File: config.mk
export PLATFORM = asap7
export DESIGN_NAME = mac_result_serializer_flat
export DESIGN_NICKNAME = d
export VERILOG_FILES = /design/src/rtl/mac_result_serializer_if.sv /design/src/rtl/mac_result_serializer.sv /design/src/flat_wrapper.sv
export SDC_FILE = /design/constraint.sdc
export NUM_CORES = 1
export LEC_CHECK = 0
export ABC_AREA = 0
export BUFFER_PORTS_ARGS = -buffer_cell BUFx2_ASAP7_75t_R
export CAP_MARGIN = 15
export CORE_MARGIN = 1.5
export CORE_UTILIZATION = 56
export CORNER = BC
export CTS_BUF_LIST = BUFx16f_ASAP7_75t_R
export DETAILED_ROUTE_END_ITERATION = 7
export MAX_ROUTING_LAYER = M5
export PLACE_DENSITY = 0.82
export SYNTH_ARGS = -nofsm -noshare
export SYNTH_HDL_FRONTEND = slang
export SYNTH_SLANG_ARGS = --single-unit
File: constraint.sdc
# times in ps, capacitances in fF
create_clock -name clk -period 400 [get_ports clk]
set_input_delay 80 -clock clk [delete_from_list [all_inputs] [get_ports clk]]
set_output_delay 80 -clock clk [all_outputs]
set_load 0.5 [all_outputs]
File: src/rtl/mac_result_serializer_if.sv
// -----------------------------------------------------------------------------
// mac_result_serializer_if
//   Handshake bundle between the MAC result storage, the bit-serial readout
//   stage and the downstream pad driver.
//
//   Load side (upstream -> serializer):
//     load_valid  parallel word present on d_in
//     load_ready  serializer can take a parallel word this cycle
//     d_in        parallel accumulator result, WIDTH bits
//   Serial side (serializer -> downstream):
//     tx_bit      current serial bit, MSB first
//     tx_valid    tx_bit is valid
//     tx_ready    downstream accepts tx_bit this cycle
//     tx_last     tx_bit is bit 0 of the word
//     busy        a word is in flight (same as tx_valid)
//
//   modport slave  : the serializer itself
//   modport master : whoever drives loads and consumes bits (the environment)
// -----------------------------------------------------------------------------
interface mac_result_serializer_if #(
    parameter int WIDTH = 16
);
    logic             load_valid;
    logic             load_ready;
    logic [WIDTH-1:0] d_in;
    logic             tx_bit;
    logic             tx_valid;
    logic             tx_ready;
    logic             tx_last;
    logic             busy;

    modport slave (
        input  load_valid,
        input  d_in,
        input  tx_ready,
        output load_ready,
        output tx_bit,
        output tx_valid,
        output tx_last,
        output busy
    );

    modport master (
        output load_valid,
        output d_in,
        output tx_ready,
        input  load_ready,
        input  tx_bit,
        input  tx_valid,
        input  tx_last,
        input  busy
    );
endinterface

File: src/rtl/mac_result_serializer.sv
// -----------------------------------------------------------------------------
// mac_result_serializer
//   Bit-serial readout stage for the MAC unit. Captures a parallel accumulator
//   result in one cycle and shifts it out MSB-first, one bit per accepted
//   valid/ready transfer. A new word may be loaded on the edge that transfers
//   the last bit of the current word, giving gap-free back-to-back streaming.
//
//   Parameters:
//     WIDTH   result width in bits (2..32); must match the interface WIDTH
//   Ports:
//     clk     system clock, rising edge
//     r       asynchronous active-low reset
//     bus     mac_result_serializer_if.slave handshake bundle
//
//   All outputs except load_ready decode straight from flops; load_ready has a
//   combinational path from tx_ready so a reload can land on the last-bit edge.
// -----------------------------------------------------------------------------
module mac_result_serializer #(
    parameter int WIDTH = 16
) (
    input  logic                     clk,
    input  logic                     r,
    mac_result_serializer_if.slave   bus
);

    localparam int CW = $clog2(WIDTH);
    localparam logic [CW-1:0] LAST_CNT = CW'(WIDTH - 1);

    typedef enum logic {
        IDLE  = 1'b0,
        SHIFT = 1'b1
    } state_t;

    state_t           state_q, state_d;
    logic [WIDTH-1:0] sr_q, sr_d;
    logic [CW-1:0]    cnt_q, cnt_d;

    logic tx_valid_w;
    logic tx_last_w;
    logic load_ready_w;
    logic load_acc;
    logic tx_acc;

    // ------------------------------------------------------------------
    // Output decode
    // ------------------------------------------------------------------
    assign tx_valid_w   = (state_q == SHIFT);
    assign tx_last_w    = tx_valid_w && (cnt_q == LAST_CNT);
    // Ready either when empty, or when the final bit leaves on this edge.
    assign load_ready_w = (state_q == IDLE) || (tx_last_w && bus.tx_ready);

    assign load_acc = bus.load_valid && load_ready_w;
    assign tx_acc   = tx_valid_w && bus.tx_ready;

    assign bus.tx_bit     = sr_q[WIDTH-1];
    assign bus.tx_valid   = tx_valid_w;
    assign bus.busy       = tx_valid_w;
    assign bus.tx_last    = tx_last_w;
    assign bus.load_ready = load_ready_w;

    // ------------------------------------------------------------------
    // Next-state logic
    // ------------------------------------------------------------------
    always_comb begin
        state_d = state_q;
        sr_d    = sr_q;
        cnt_d   = cnt_q;

        if (load_acc) begin
            // A load on the last-bit edge overrides the drain to IDLE.
            sr_d    = bus.d_in;
            cnt_d   = '0;
            state_d = SHIFT;
        end else if (tx_acc) begin
            if (tx_last_w) begin
                sr_d    = '0;
                cnt_d   = '0;
                state_d = IDLE;
            end else begin
                sr_d  = {sr_q[WIDTH-2:0], 1'b0};
                cnt_d = cnt_q + 1'b1;
            end
        end
        // Otherwise idle or stalled: everything holds.
    end

    // ------------------------------------------------------------------
    // State registers
    // ------------------------------------------------------------------
    always_ff @(posedge clk or negedge r) begin
        if (!r) begin
            state_q <= IDLE;
            sr_q    <= '0;
            cnt_q   <= '0;
        end else begin
            state_q <= state_d;
            sr_q    <= sr_d;
            cnt_q   <= cnt_d;
        end
    end

endmodule

File: src/flat_wrapper.sv
// flat-port wrapper written by rule: the top's interface ports become plain ports
module mac_result_serializer_flat 
#(
    parameter int WIDTH = 16
)
  (clk, r, bus_load_valid, bus_d_in, bus_tx_ready, bus_load_ready, bus_tx_bit, bus_tx_valid, bus_tx_last, bus_busy);
  mac_result_serializer_if #(.WIDTH(WIDTH)) bus_i ();
  input  logic clk;
  input  logic r;
  input wire logic [$bits(bus_i.load_valid)-1:0] bus_load_valid;
  input wire logic [$bits(bus_i.d_in)-1:0] bus_d_in;
  input wire logic [$bits(bus_i.tx_ready)-1:0] bus_tx_ready;
  output wire logic [$bits(bus_i.load_ready)-1:0] bus_load_ready;
  output wire logic [$bits(bus_i.tx_bit)-1:0] bus_tx_bit;
  output wire logic [$bits(bus_i.tx_valid)-1:0] bus_tx_valid;
  output wire logic [$bits(bus_i.tx_last)-1:0] bus_tx_last;
  output wire logic [$bits(bus_i.busy)-1:0] bus_busy;
  assign bus_i.load_valid = bus_load_valid;
  assign bus_i.d_in = bus_d_in;
  assign bus_i.tx_ready = bus_tx_ready;
  assign bus_load_ready = bus_i.load_ready;
  assign bus_tx_bit = bus_i.tx_bit;
  assign bus_tx_valid = bus_i.tx_valid;
  assign bus_tx_last = bus_i.tx_last;
  assign bus_busy = bus_i.busy;
  mac_result_serializer #(.WIDTH(WIDTH)) u_core (.clk(clk), .r(r), .bus(bus_i));
endmodule
[After elaboration in Yosys (flattened, before gate mapping)]
Cells that the tools add are included.
Cells by class
  add/subtract/negate cells: 1
  equality and inequality tests: 1
  mux-type cells: 9
  bitwise logic cells: 1
  reduce and logical (&&, ||, !) cells: 8
Operators with widths (count)
  $mux 16: 3
  $mux 4: 3
  $add 4x1->4 const B: 1
  $eq 4x4->1 const B: 1
  $logic_and 1x1->1: 4
  $reduce_bool 2->1: 2
  $mux 1: 3
  $reduce_and 2->1: 1
  $logic_or 1x1->1: 1
  $not 1->1: 1
Word-level totals
  register bits after elaboration: 21
  bits of input ports: 20
  output and inout port bits: 5
  word-level logic and storage cells: 23

[Longest topological paths before layout]
Gate-level depths: netlist of the first run.
  depth in word-level cells: 7
  gate-level depth with buffers: 5

[Worst setup path before layout of the first run]
OpenSTA, ideal clock, no wires.
  kind: register to output
  start point: register u_core.cnt_q[0]
  end point: output bus_load_ready
  arrival: 117.7 ps
  slack: 202.3 ps
  cell stages (with the launch flop): 4
  buffers on the path: 0
  cell sequence: DFFASRHQNx1 -> OR3x2 -> NOR2x1 -> AO21x1
Between the ends
  longest elaborated chain between the ends: 4
RTL lines
  start: declaration: RTL line mac_result_serializer.sv:36  | logic [CW-1:0] cnt_q, cnt_d;
  start signal: assignment: RTL line mac_result_serializer.sv:98  | cnt_q <= cnt_d;
  $eq 4x4->1: RTL line mac_result_serializer.sv:48  | assign tx_last_w = tx_valid_w && (cnt_q == LAST_CNT);
  $logic_and 1x1->1: RTL line mac_result_serializer.sv:48
  $logic_and 1x1->1: RTL line mac_result_serializer.sv:50  | assign load_ready_w = (state_q == IDLE) || (tx_last_w && bus.tx_ready);
  $logic_or 1x1->1: RTL line mac_result_serializer.sv:50
  end: declaration: RTL line flat_wrapper.sv:13  | output wire logic [$bits(bus_i.load_ready)-1:0] bus_load_ready;
Every way passes these cells.

[Worst setup path in the final report of the first run]
Ends and elaborated chain as after synthesis.

==> results of run 1 <==
-- cells by family (layout without fill, tap and decap cells) --
group,Yosys count,after routing
AOI/OAI and AO/OA,25,25
xor gates and xnor gates,1,1
buffers and inverters,23,46
other,1,21
DFF,21,21
and+or+nand+nor,27,27
-- synthesized netlist by cell type --
library cell / instances
DFFASRHQNx1: 21
INVx1: 17
NOR2x1: 17
AO221x2: 10
AO221x1: 5
BUFx2: 4
AND2x2: 3
OAI21x1: 3
AO21x1: 2
AOI21x1: 2
OA211x2: 2
AND3x1: 1
AO32x1: 1
BUFx12f: 1
INVx2: 1
NAND2x1: 1
NAND3x2: 1
OR2x2: 1
OR3x1: 1
OR3x2: 1
OR4x2: 1
TIEHIx1: 1
XOR2x2: 1
-- per-layer routing --
metal	vias up	GRT usage, %	part of all wire (%)
M7	-	-	0
M6	0	-	0
M5	0	1.72	4.4
M4	15	1.88	9.9
M3	68	9.79	47
M2	559	11.6	38
M1	398	-	-
-- final cells by class --
type                    count  share of cell area (%)
flip-flops and latches     21                    40.3
multi-input cells          53                    31.4
repair buffers             24                    8.85
well taps                  38                    5.60
clock buffers               3                    4.87
tie cells                  21                    4.65
inverters                  18                    4.06
clock inverters             1                   0.295
-- sequential cells by signal (all words and copies together) (netlist names) --
register and flops:
u_core.bus.busy 1, u_core.cnt_q 4, u_core.sr_q 16
-- stage by stage --
stage,instances,hold slack [ps],area [sq um],setup slack [ps]
floorplan,118,48.1,16.4,202
global placement,175,49.9,18.7,164
detailed placement,175,49.1,18.7,163
CTS,179,49.5,19.8,149
global route,179,50.7,19.8,146
finish,179,49.6,19.8,150
-- critical path, cell delays in order (launching register included) --
cell,delay [ps]
DFFASRHQNx1,53
OR3x2,36
NOR2x1,15
AO21x1,21
BUFx2,15
-- power by group through the flow --
stage | registers, mW | logic (mW) | clock network [mW]
floorplan | 0.145 | 0.103 | 0
global placement | 0.148 | 0.113 | 0
detailed placement | 0.149 | 0.115 | 0
CTS | 0.148 | 0.115 | 0.100
global route | 0.150 | 0.120 | 0.103
finish | 0.148 | 0.115 | 0.0995
-- worst max path at each step --
| stage | to | slack [ps] | cells past startpoint |
|---|---|---|---|
| 2_1_floorplan | bus_load_ready | 202 | 3 |
| 3_3_place_gp | u_core.cnt_q[0] | 164 | 5 |
| 3_5_place_dp | u_core.cnt_q[0] | 163 | 5 |
| 4_1_cts | bus_load_ready | 149 | 4 |
| 5_1_grt | bus_load_ready | 146 | 4 |
| 6_report | bus_load_ready | 150 | 4 |
==> flow_metrics.py, run 1 <==
metrics = {
    "status": {
        "outcome": "completed",
    },
    "synth": {
        "synth_simple_gate_area_share_pct": 16.8,
        "synth_compound_area_share_pct": 22.1,
        "synth_xor_area_share_pct": 1.03,
        "seq_area_frac_synth_pct": 51.1,
        "ys_warn_count": 1,
        "synth_top_cell_by_area": "DFFASRHQNx1",
        "synthTopCellsByArea": "DFFASRHQNx1, AO221x2, NOR2x1",
        "netlist_area_sq_um": 15.6,
        "synthAdderAreaFrac_pct": 0,
        "syn_inst": 98,
        "synth_comb_area_leader": "compound AO/OA/AOI/OAI gates",
        "ys_ff_latch": 21,
        "synthDistinctLibCells": 23,
        "yosys.area.top_type_share_pct": 51.1,
        "syn_avg_cell_area_sq_um": 0.159,
    },
    "drt": {
        "drt_iter0_markers": 72,
        "drt-vias-per-instance": 5.81,
        "wl_m4_um": 27,
        "wirelength_um": 272,
        "routedWlPerCell_um": 1.52,
        "drcViolationCount": 0,
        "vias": 1040,
        "wl_m2_um": 104,
        "dr.pass1.iters": 4,
        "ant_nets": 0,
        "routed-wl-m3_um": 127,
    },
    "power": {
        "ir_drop_mv": 8.60,
        "p_total_uw": 363,
        "power-per-cell-area_nw_per_um2": 18400,
        "leakage_nw": 8.58,
        "p_comb_share_pct": 31.7,
        "swShare_pct": 30.8,
        "switchingPower_uw": 112,
        "intPower_uw": 251,
        "p_seq_share_pct": 40.9,
        "p_clk_share_pct": 27.4,
    },
    "place": {
        "portBuffers": 24,
        "dp_hpwl_um": 210,
        "place_congestion": 0.547,
    },
    "floorplan": {
        "die_h_um": 8.27,
        "core-area_sq_um": 26.9,
        "initial_core_util_pct": 57.9,
        "dieArea_sq_um": 68.4,
        "die_w_um": 8.27,
        "io_pins": 25,
        "num_rows": 19,
    },
    "cts": {
        "insertion_delay_ps": 28,
        "cts_resized": 0,
        "clkTransAtPathRegs_ps": 8,
        "cts_tree": "done",
        "cts-root-buf": "BUFx16f",
        "hold_buffers": 0,
        "cts-buffers-inserted": 3,
        "clockBufferDepth": 2,
        "cts_setup_buffers": 0,
        "h-tree-depth": 1,
        "clock_sinks": 21,
    },
    "sta": {
        "drv_slew": 0,
        "hold_viol_final": 0,
        "slew_headroom_pct": 65.3,
        "period_share_pct": 62.4,
        "timing.fmax_mhz": 4010,
        "fin_setup_tns_ps": 0,
        "clock_skew_ps": 1.08,
        "rsz0062_at_grt": "false",
        "worst_slew_pin_slew_ps": 111,
        "min_period_ps": 250,
        "finalSetupViolCount": 0,
    },
    "setup_path": {
        "worstRegToRegCells": 4,
        "worst-path-max-fanout": 5,
        "r2r_start": "u_core.bus.busy",
        "startpoint": "u_core.cnt_q[0]",
        "r2r-end": "u_core.cnt_q[0]",
        "cp.arrival_ps": 170,
        "r2r_slack_ps": 198,
        "endpoint_kind": "primary output",
        "worstPathRequired_ps": 320,
        "path_class": "reg -> out",
        "cp-start-kind": "flop",
    },
    "cells_and_area": {
        "multi_input_comb_area_sq_um": 6.21,
        "final_common_cell": "BUFx2",
        "fin_util_pct": 73.6,
        "layout-drive-gt1-share_pct": 34.8,
        "fin_nets": 162,
        "fillCellCount": 140,
        "num_antenna_cells": 0,
        "seq_area_sq_um": 7.96,
        "layout_common_cells": "BUFx2, DFFASRHQNx1, TIEHIx1",
        "areaGrowthSynthToFinish_pct": 27.0,
    },
    "job": {
        "max_cap_viol_count": 0,
    },
    "global_route": {
        "grt-ovfl-total": 0,
        "grt_pass1_vias": 997,
        "grt_pass1_wl_um": 452,
        "grt_usage_pct": 6.65,
        "grt_max_degree": 24,
    },
    "hold_path": {
        "min_path_type": "reg -> reg",
        "min_from": "u_core.sr_q[0]",
        "worstHoldEndpoint": "u_core.sr_q[0]",
        "min_path_cells": 2,
    },
}
Power figures use the tool's default switching activity.
==> run 2: changes to the inputs <==
--- a/config.mk
+++ b/config.mk
@@ -5,7 +5,7 @@
 export SDC_FILE = /design/constraint.sdc
 export NUM_CORES = 1
 export LEC_CHECK = 0
-export ABC_AREA = 0
+export ABC_AREA = 1
 export BUFFER_PORTS_ARGS = -buffer_cell BUFx2_ASAP7_75t_R
 export CAP_MARGIN = 15
 export CORE_MARGIN = 1.5
@@ -14,7 +14,7 @@
 export CTS_BUF_LIST = BUFx16f_ASAP7_75t_R
 export DETAILED_ROUTE_END_ITERATION = 7
 export MAX_ROUTING_LAYER = M5
-export PLACE_DENSITY = 0.82
+export PLACE_DENSITY = 0.8
 export SYNTH_ARGS = -nofsm -noshare
 export SYNTH_HDL_FRONTEND = slang
 export SYNTH_SLANG_ARGS = --single-unit
==> constraint.sdc (replaced) <==
# times in ps, capacitances in fF
create_clock -name clk -period 250 [get_ports clk]
set_input_delay 50 -clock clk [delete_from_list [all_inputs] [get_ports clk]]
set_output_delay 50 -clock clk [all_outputs]
set_load 0.5 [all_outputs]
==> flow_metrics.py, run 2 <==
metrics = {
    "floorplan": {
        "num_rows": 21,
        "core-area_sq_um": 33.7,
        "io_pins": 25,
        "die_w_um": 8.97,
        "die_h_um": 8.97,
        "initial_core_util_pct": 59.3,
        "dieArea_sq_um": 80.5,
    },
    "setup_path": {
        "endpoint_kind": "flop",
        "path_class": "reg -> reg",
        "worst-path-max-fanout": 31,
        "cp-start-kind": "flop",
        "cp.arrival_ps": 222,
        "worstPathRequired_ps": 264,
    },
    "synth": {
        "syn_avg_cell_area_sq_um": 0.148,
        "yosys.area.top_type_share_pct": 39.9,
        "async_flop_share_pct": 100,
        "synth_top_cell_by_area": "DFFASRHQNx1",
        "synthMostInstantiatedCell": "AOI21x1",
        "ys_ff_latch": 21,
        "netlist_area_sq_um": 20.0,
        "ys_warn_count": 1,
        "ys_top_cells_by_count": "AOI21x1, DFFASRHQNx1, NAND2x1",
        "synthTopCellsByArea": "DFFASRHQNx1, AOI21x1, NAND2x1",
        "synthDistinctLibCells": 23,
        "syn_inst": 135,
        "ys.flop_type": "DFFASRHQNx1",
        "seq_area_frac_synth_pct": 39.9,
    },
    "drt": {
        "highest-signal-layer": "M5",
        "routed-wl-m3_um": 165,
        "drt_iter0_markers": 16,
        "ant_nets": 0,
        "wl_m4_um": 18,
        "vias": 1219,
        "dr.pass1.iters": 2,
        "routedWlPerCell_um": 1.47,
        "drcViolationCount": 0,
        "drt-vias-per-instance": 5.57,
        "wirelength_um": 322,
        "wl_m2_um": 118,
    },
    "sta": {
        "min_period_ps": 208,
        "finalSetupViolCount": 0,
        "hold_viol_final": 0,
        "fin_setup_tns_ps": 0,
        "period_share_pct": 83.0,
        "drv_slew": 0,
        "clock_skew_ps": 1.62,
        "rsz0062_at_grt": "false",
        "slew_headroom_pct": 75.6,
        "timing.fmax_mhz": 4820,
        "worst_slew_pin_slew_ps": 78.1,
    },
    "cells_and_area": {
        "stdcell_area_sq_um": 23.7,
        "areaGrowthSynthToFinish_pct": 18.9,
        "fin_nets": 198,
        "fillCellCount": 182,
        "num_antenna_cells": 0,
        "regMostFlops": "u_core.sr_q",
        "final_common_cell": "AOI21x1",
        "final_cell_count_no_fill": 219,
        "layout_common_cells": "AOI21x1, BUFx2, DFFASRHQNx1, TIEHIx1, NAND2x1",
        "largest_register_ffs": 16,
        "layout-drive-gt1-share_pct": 31.1,
    },
    "cts": {
        "clkTransAtPathRegs_ps": 9,
        "cts_tree": "done",
        "cts-root-buf": "BUFx16f",
        "cts_setup_buffers": 0,
        "h-tree-depth": 1,
        "cts_resized": 0,
        "clockBufferDepth": 2,
        "insertion_delay_ps": 29,
        "clock_sinks": 21,
        "cts-buffers-inserted": 3,
        "hold_buffers": 0,
    },
    "global_route": {
        "grt_pass1_wl_um": 549,
        "grt_usage_pct": 6.91,
        "grt-ovfl-total": 0,
        "grt_pass1_vias": 1270,
        "grt_max_degree": 32,
    },
    "place": {
        "portBuffers": 24,
        "dp_hpwl_um": 241,
        "dp.cells": 215,
        "place_congestion": 0.520,
        "placed_cell_area_sq_um": 22.7,
    },
    "power": {
        "power-per-cell-area_nw_per_um2": 31100,
        "leakage_nw": 12.5,
        "p_total_uw": 738,
        "ir_drop_mv": 8.55,
    },
    "job": {
        "max_cap_viol_count": 0,
    },
    "hold_path": {
        "min_path_type": "in -> async",
    },
    "status": {
        "outcome": "completed",
    },
}
run 2: final timing paths:
kind	from	end	slack (ps)	cells past startpoint
hold reg to reg	u_core.sr_q[15]	u_core.sr_q[15]	49	3
hold / removal	r	u_core.sr_q[10]	30	1
setup / recovery	u_core.bus.busy	u_core.sr_q[4]	42	5
max in group asynchronous	r	u_core.sr_q[6]	204	1
min in group clk	bus_d_in[0]	u_core.sr_q[0]	33	2
setup reg to reg	u_core.bus.busy	u_core.sr_q[4]	42	5
run 2: cell type report:
| type | count | area [sq um] | share of cell area, % |
|---|---|---|---|
| inverters | 7 | 0.394 | 1.66 |
| flip-flops and latches | 21 | 7.96 | 33.5 |
| clock inverters | 1 | 0.0583 | 0.246 |
| multi-input cells | 98 | 10.3 | 43.4 |
| tie cells | 21 | 0.919 | 3.87 |
| repair buffers | 26 | 1.92 | 8.11 |
| clock buffers | 3 | 0.962 | 4.05 |
| well taps | 42 | 1.22 | 5.16 |
run 2: metal layers:
layer / GRT usage [%] / vias up
M7: - / -
M3: 11.2 / 53
M5: 2.27 / 0
M6: - / 0
M2: 10.9 / 653
M1: - / 492
M4: 1.35 / 21
run 2: metrics by stage:
stage,worst slack [ps],hold slack (ps),utilization (%)
floorplan,78.1,33.1,-
global placement,54.8,49.6,67.4
detailed placement,50.3,48.6,67.4
CTS,41.4,31.8,70.5
global route,37.9,32.2,70.5
finish,42.5,30.2,70.5
run 2: kinds of logic after synthesis:
| kind of cell | count (synthesis) | share of synthesized area [%] |
|---|---|---|
| DFF | 21 | 39.9 |
| other | 1 | 0.219 |
| and+or+nand+nor | 60 | 29.3 |
| AOI/OAI and AO/OA | 37 | 21.5 |
| buffers and inverters | 15 | 8.33 |
| xor gates and xnor gates | 1 | 0.804 |
run 2: critical path: stages (launching register included):
cell and delay, ps:
DFFASRHQNx1 63, NOR2x1 18, AOI21x1 30, INVx4 32, AND2x2 29, AOI21x1 9
run 2: report_power, final:
part	internal [mW]	switching, mW
clock	0.111	0.0499
combinational	0.143	0.168
sequential	0.215	0.0504
total	0.469	0.269
==> run 3: changes to the inputs <==
--- a/config.mk
+++ b/config.mk
@@ -9,12 +9,12 @@
 export BUFFER_PORTS_ARGS = -buffer_cell BUFx2_ASAP7_75t_R
 export CAP_MARGIN = 15
 export CORE_MARGIN = 1.5
-export CORE_UTILIZATION = 56
+export CORE_UTILIZATION = 51
 export CORNER = BC
 export CTS_BUF_LIST = BUFx16f_ASAP7_75t_R
 export DETAILED_ROUTE_END_ITERATION = 7
 export MAX_ROUTING_LAYER = M5
-export PLACE_DENSITY = 0.8
+export PLACE_DENSITY = 0.77
 export SYNTH_ARGS = -nofsm -noshare
 export SYNTH_HDL_FRONTEND = slang
 export SYNTH_SLANG_ARGS = --single-unit
==> constraint.sdc (replaced) <==
# times in ps, capacitances in fF
create_clock -name clk -period 180 [get_ports clk]
set_input_delay 36 -clock clk [delete_from_list [all_inputs] [get_ports clk]]
set_output_delay 36 -clock clk [all_outputs]
set_load 0.5 [all_outputs]
==> flow_metrics.py, run 3 (synthesis gave the netlist of run 2 again) <==
metrics = {
    "place": {
        "place_congestion": 0.524,
        "portBuffers": 24,
        "dp_hpwl_um": 254,
        "dp.cells": 223,
    },
    "setup_path": {
        "cp-start-kind": "flop",
        "r2r_slack_ps": 4,
        "worst-path-max-fanout": 31,
        "path_class": "reg -> reg",
        "worstPathRequired_ps": 194,
        "cp.arrival_ps": 190,
        "endpoint_kind": "flop",
    },
    "cts": {
        "insertion_delay_ps": 28,
        "h-tree-depth": 1,
        "hold_buffers": 0,
        "cts_tree": "done",
        "cts-buffers-inserted": 3,
        "clkTransAtPathRegs_ps": 8,
        "clock_sinks": 21,
        "clockBufferDepth": 2,
        "cts-root-buf": "BUFx16f",
    },
    "cells_and_area": {
        "regMostFlops": "u_core.sr_q",
        "final_common_cell": "AOI21x1",
        "largest_register_ffs": 16,
        "seq_area_sq_um": 7.96,
        "final_cell_count_no_fill": 231,
        "fin_nets": 208,
        "fin_util_pct": 67.1,
        "num_antenna_cells": 0,
        "multi_input_comb_area_sq_um": 10.3,
        "fillCellCount": 193,
        "layout-drive-gt1-share_pct": 34.2,
        "layout_common_cells": "AOI21x1, BUFx2, DFFASRHQNx1, TIEHIx1, NAND2x1",
        "areaGrowthSynthToFinish_pct": 24.0,
    },
    "sta": {
        "min_period_ps": 176,
        "period_share_pct": 98.1,
        "hold_viol_final": 0,
        "slew_headroom_pct": 78.1,
        "worst_slew_pin_slew_ps": 70.0,
        "timing.fmax_mhz": 5670,
        "fin_setup_tns_ps": 0,
        "drv_slew": 0,
        "holdWs_ps": 17.8,
        "clock_skew_ps": 1.16,
        "finalSetupViolCount": 0,
    },
    "floorplan": {
        "io_pins": 25,
        "num_rows": 22,
        "die_w_um": 9.26,
        "core-area_sq_um": 36.9,
        "die_h_um": 9.26,
        "initial_core_util_pct": 54.1,
        "dieArea_sq_um": 85.7,
    },
    "drt": {
        "wirelength_um": 319,
        "vias": 1265,
        "drt-vias-per-instance": 5.48,
        "dr.pass1.iters": 2,
        "ant_nets": 0,
        "drcViolationCount": 0,
        "drt_iter0_markers": 24,
        "routedWlPerCell_um": 1.38,
    },
    "global_route": {
        "grt_usage_pct": 6.20,
        "grt_pass1_wl_um": 538,
        "grt_max_degree": 32,
        "grt_pass1_vias": 1277,
        "grt-ovfl-total": 0,
    },
    "job": {
        "max_cap_viol_count": 0,
    },
    "hold_path": {
        "min_path_type": "in -> async",
    },
    "power": {
        "power-per-cell-area_nw_per_um2": 42800,
        "ir_drop_mv": 13.8,
        "leakage_nw": 13.6,
    },
    "status": {
        "outcome": "completed",
    },
}
[run 3: changes by cell type in the layout (fill, tap and decap cells not counted), sizes merged]
cell,delta
BUF,+10
[run 3: path summary, 6_finish.rpt]
kind,startpoint,end,cells after the start
worst max-delay path,u_core.bus.busy,u_core.sr_q[13],5
worst min-delay path,r,u_core.cnt_q[2],1
worst max register to register,u_core.bus.busy,u_core.sr_q[13],5
worst min register to register,u_core.sr_q[15],u_core.sr_q[15],3
max in group asynchronous,r,u_core.sr_q[14],1
min in group clk,bus_d_in[0],u_core.sr_q[0],2
[run 3: per-stage QoR]
stage          power (mW)  instance area, sq um  setup slack [ps]
2_1_floorplan       0.775                  20.8              8.12
3_3_place_gp        0.814                  23.4              3.05
3_5_place_dp        0.822                  23.4             -1.02
4_1_cts              1.07                  24.6              1.05
5_1_grt              1.10                  24.7            -0.768
6_report             1.06                  24.7              3.51
[run 3: repair_timing]
item	4_1_cts	5_1_grt
gates resized for setup	0	2
pin swaps	0	2
endpoints found under the setup margin	1	16
hold endpoints to repair	0	0
setup buffers	3	1
[run 3: report_power, final]
group	switching [mW]	internal (mW)	total, mW
Sequential	0.0635	0.299	0.362
Combinational	0.248	0.229	0.477
Clock	0.0672	0.153	0.221
[run 3: layout make-up]
| class | count | area share [%] |
|---|---|---|
| well taps | 44 | 5.19 |
| tie cells | 21 | 3.71 |
| inverters | 7 | 1.65 |
| repair buffers | 36 | 11.6 |
| multi-input cells | 98 | 41.6 |
| flip-flops and latches | 21 | 32.2 |
| clock buffers | 3 | 3.89 |
| clock inverters | 1 | 0.177 |
[run 3: metal layers]
layer  GRT usage (%)  part of all wire [%]  wire length, um
M2              9.75                    39              124
M3              10.0                    50              161
M4              1.31                   5.3               17
M5              2.04                   5.0               16
M6                 -                     0                0
M7                 -                     0                0
[run 3: worst max-delay path, cell delays in order, from the launching register on]
cell	delay (ps)
DFFASRHQNx1	47
BUFx3	18
AOI21x1	26
INVx5	27
AND2x2	27
AOI21x1	9
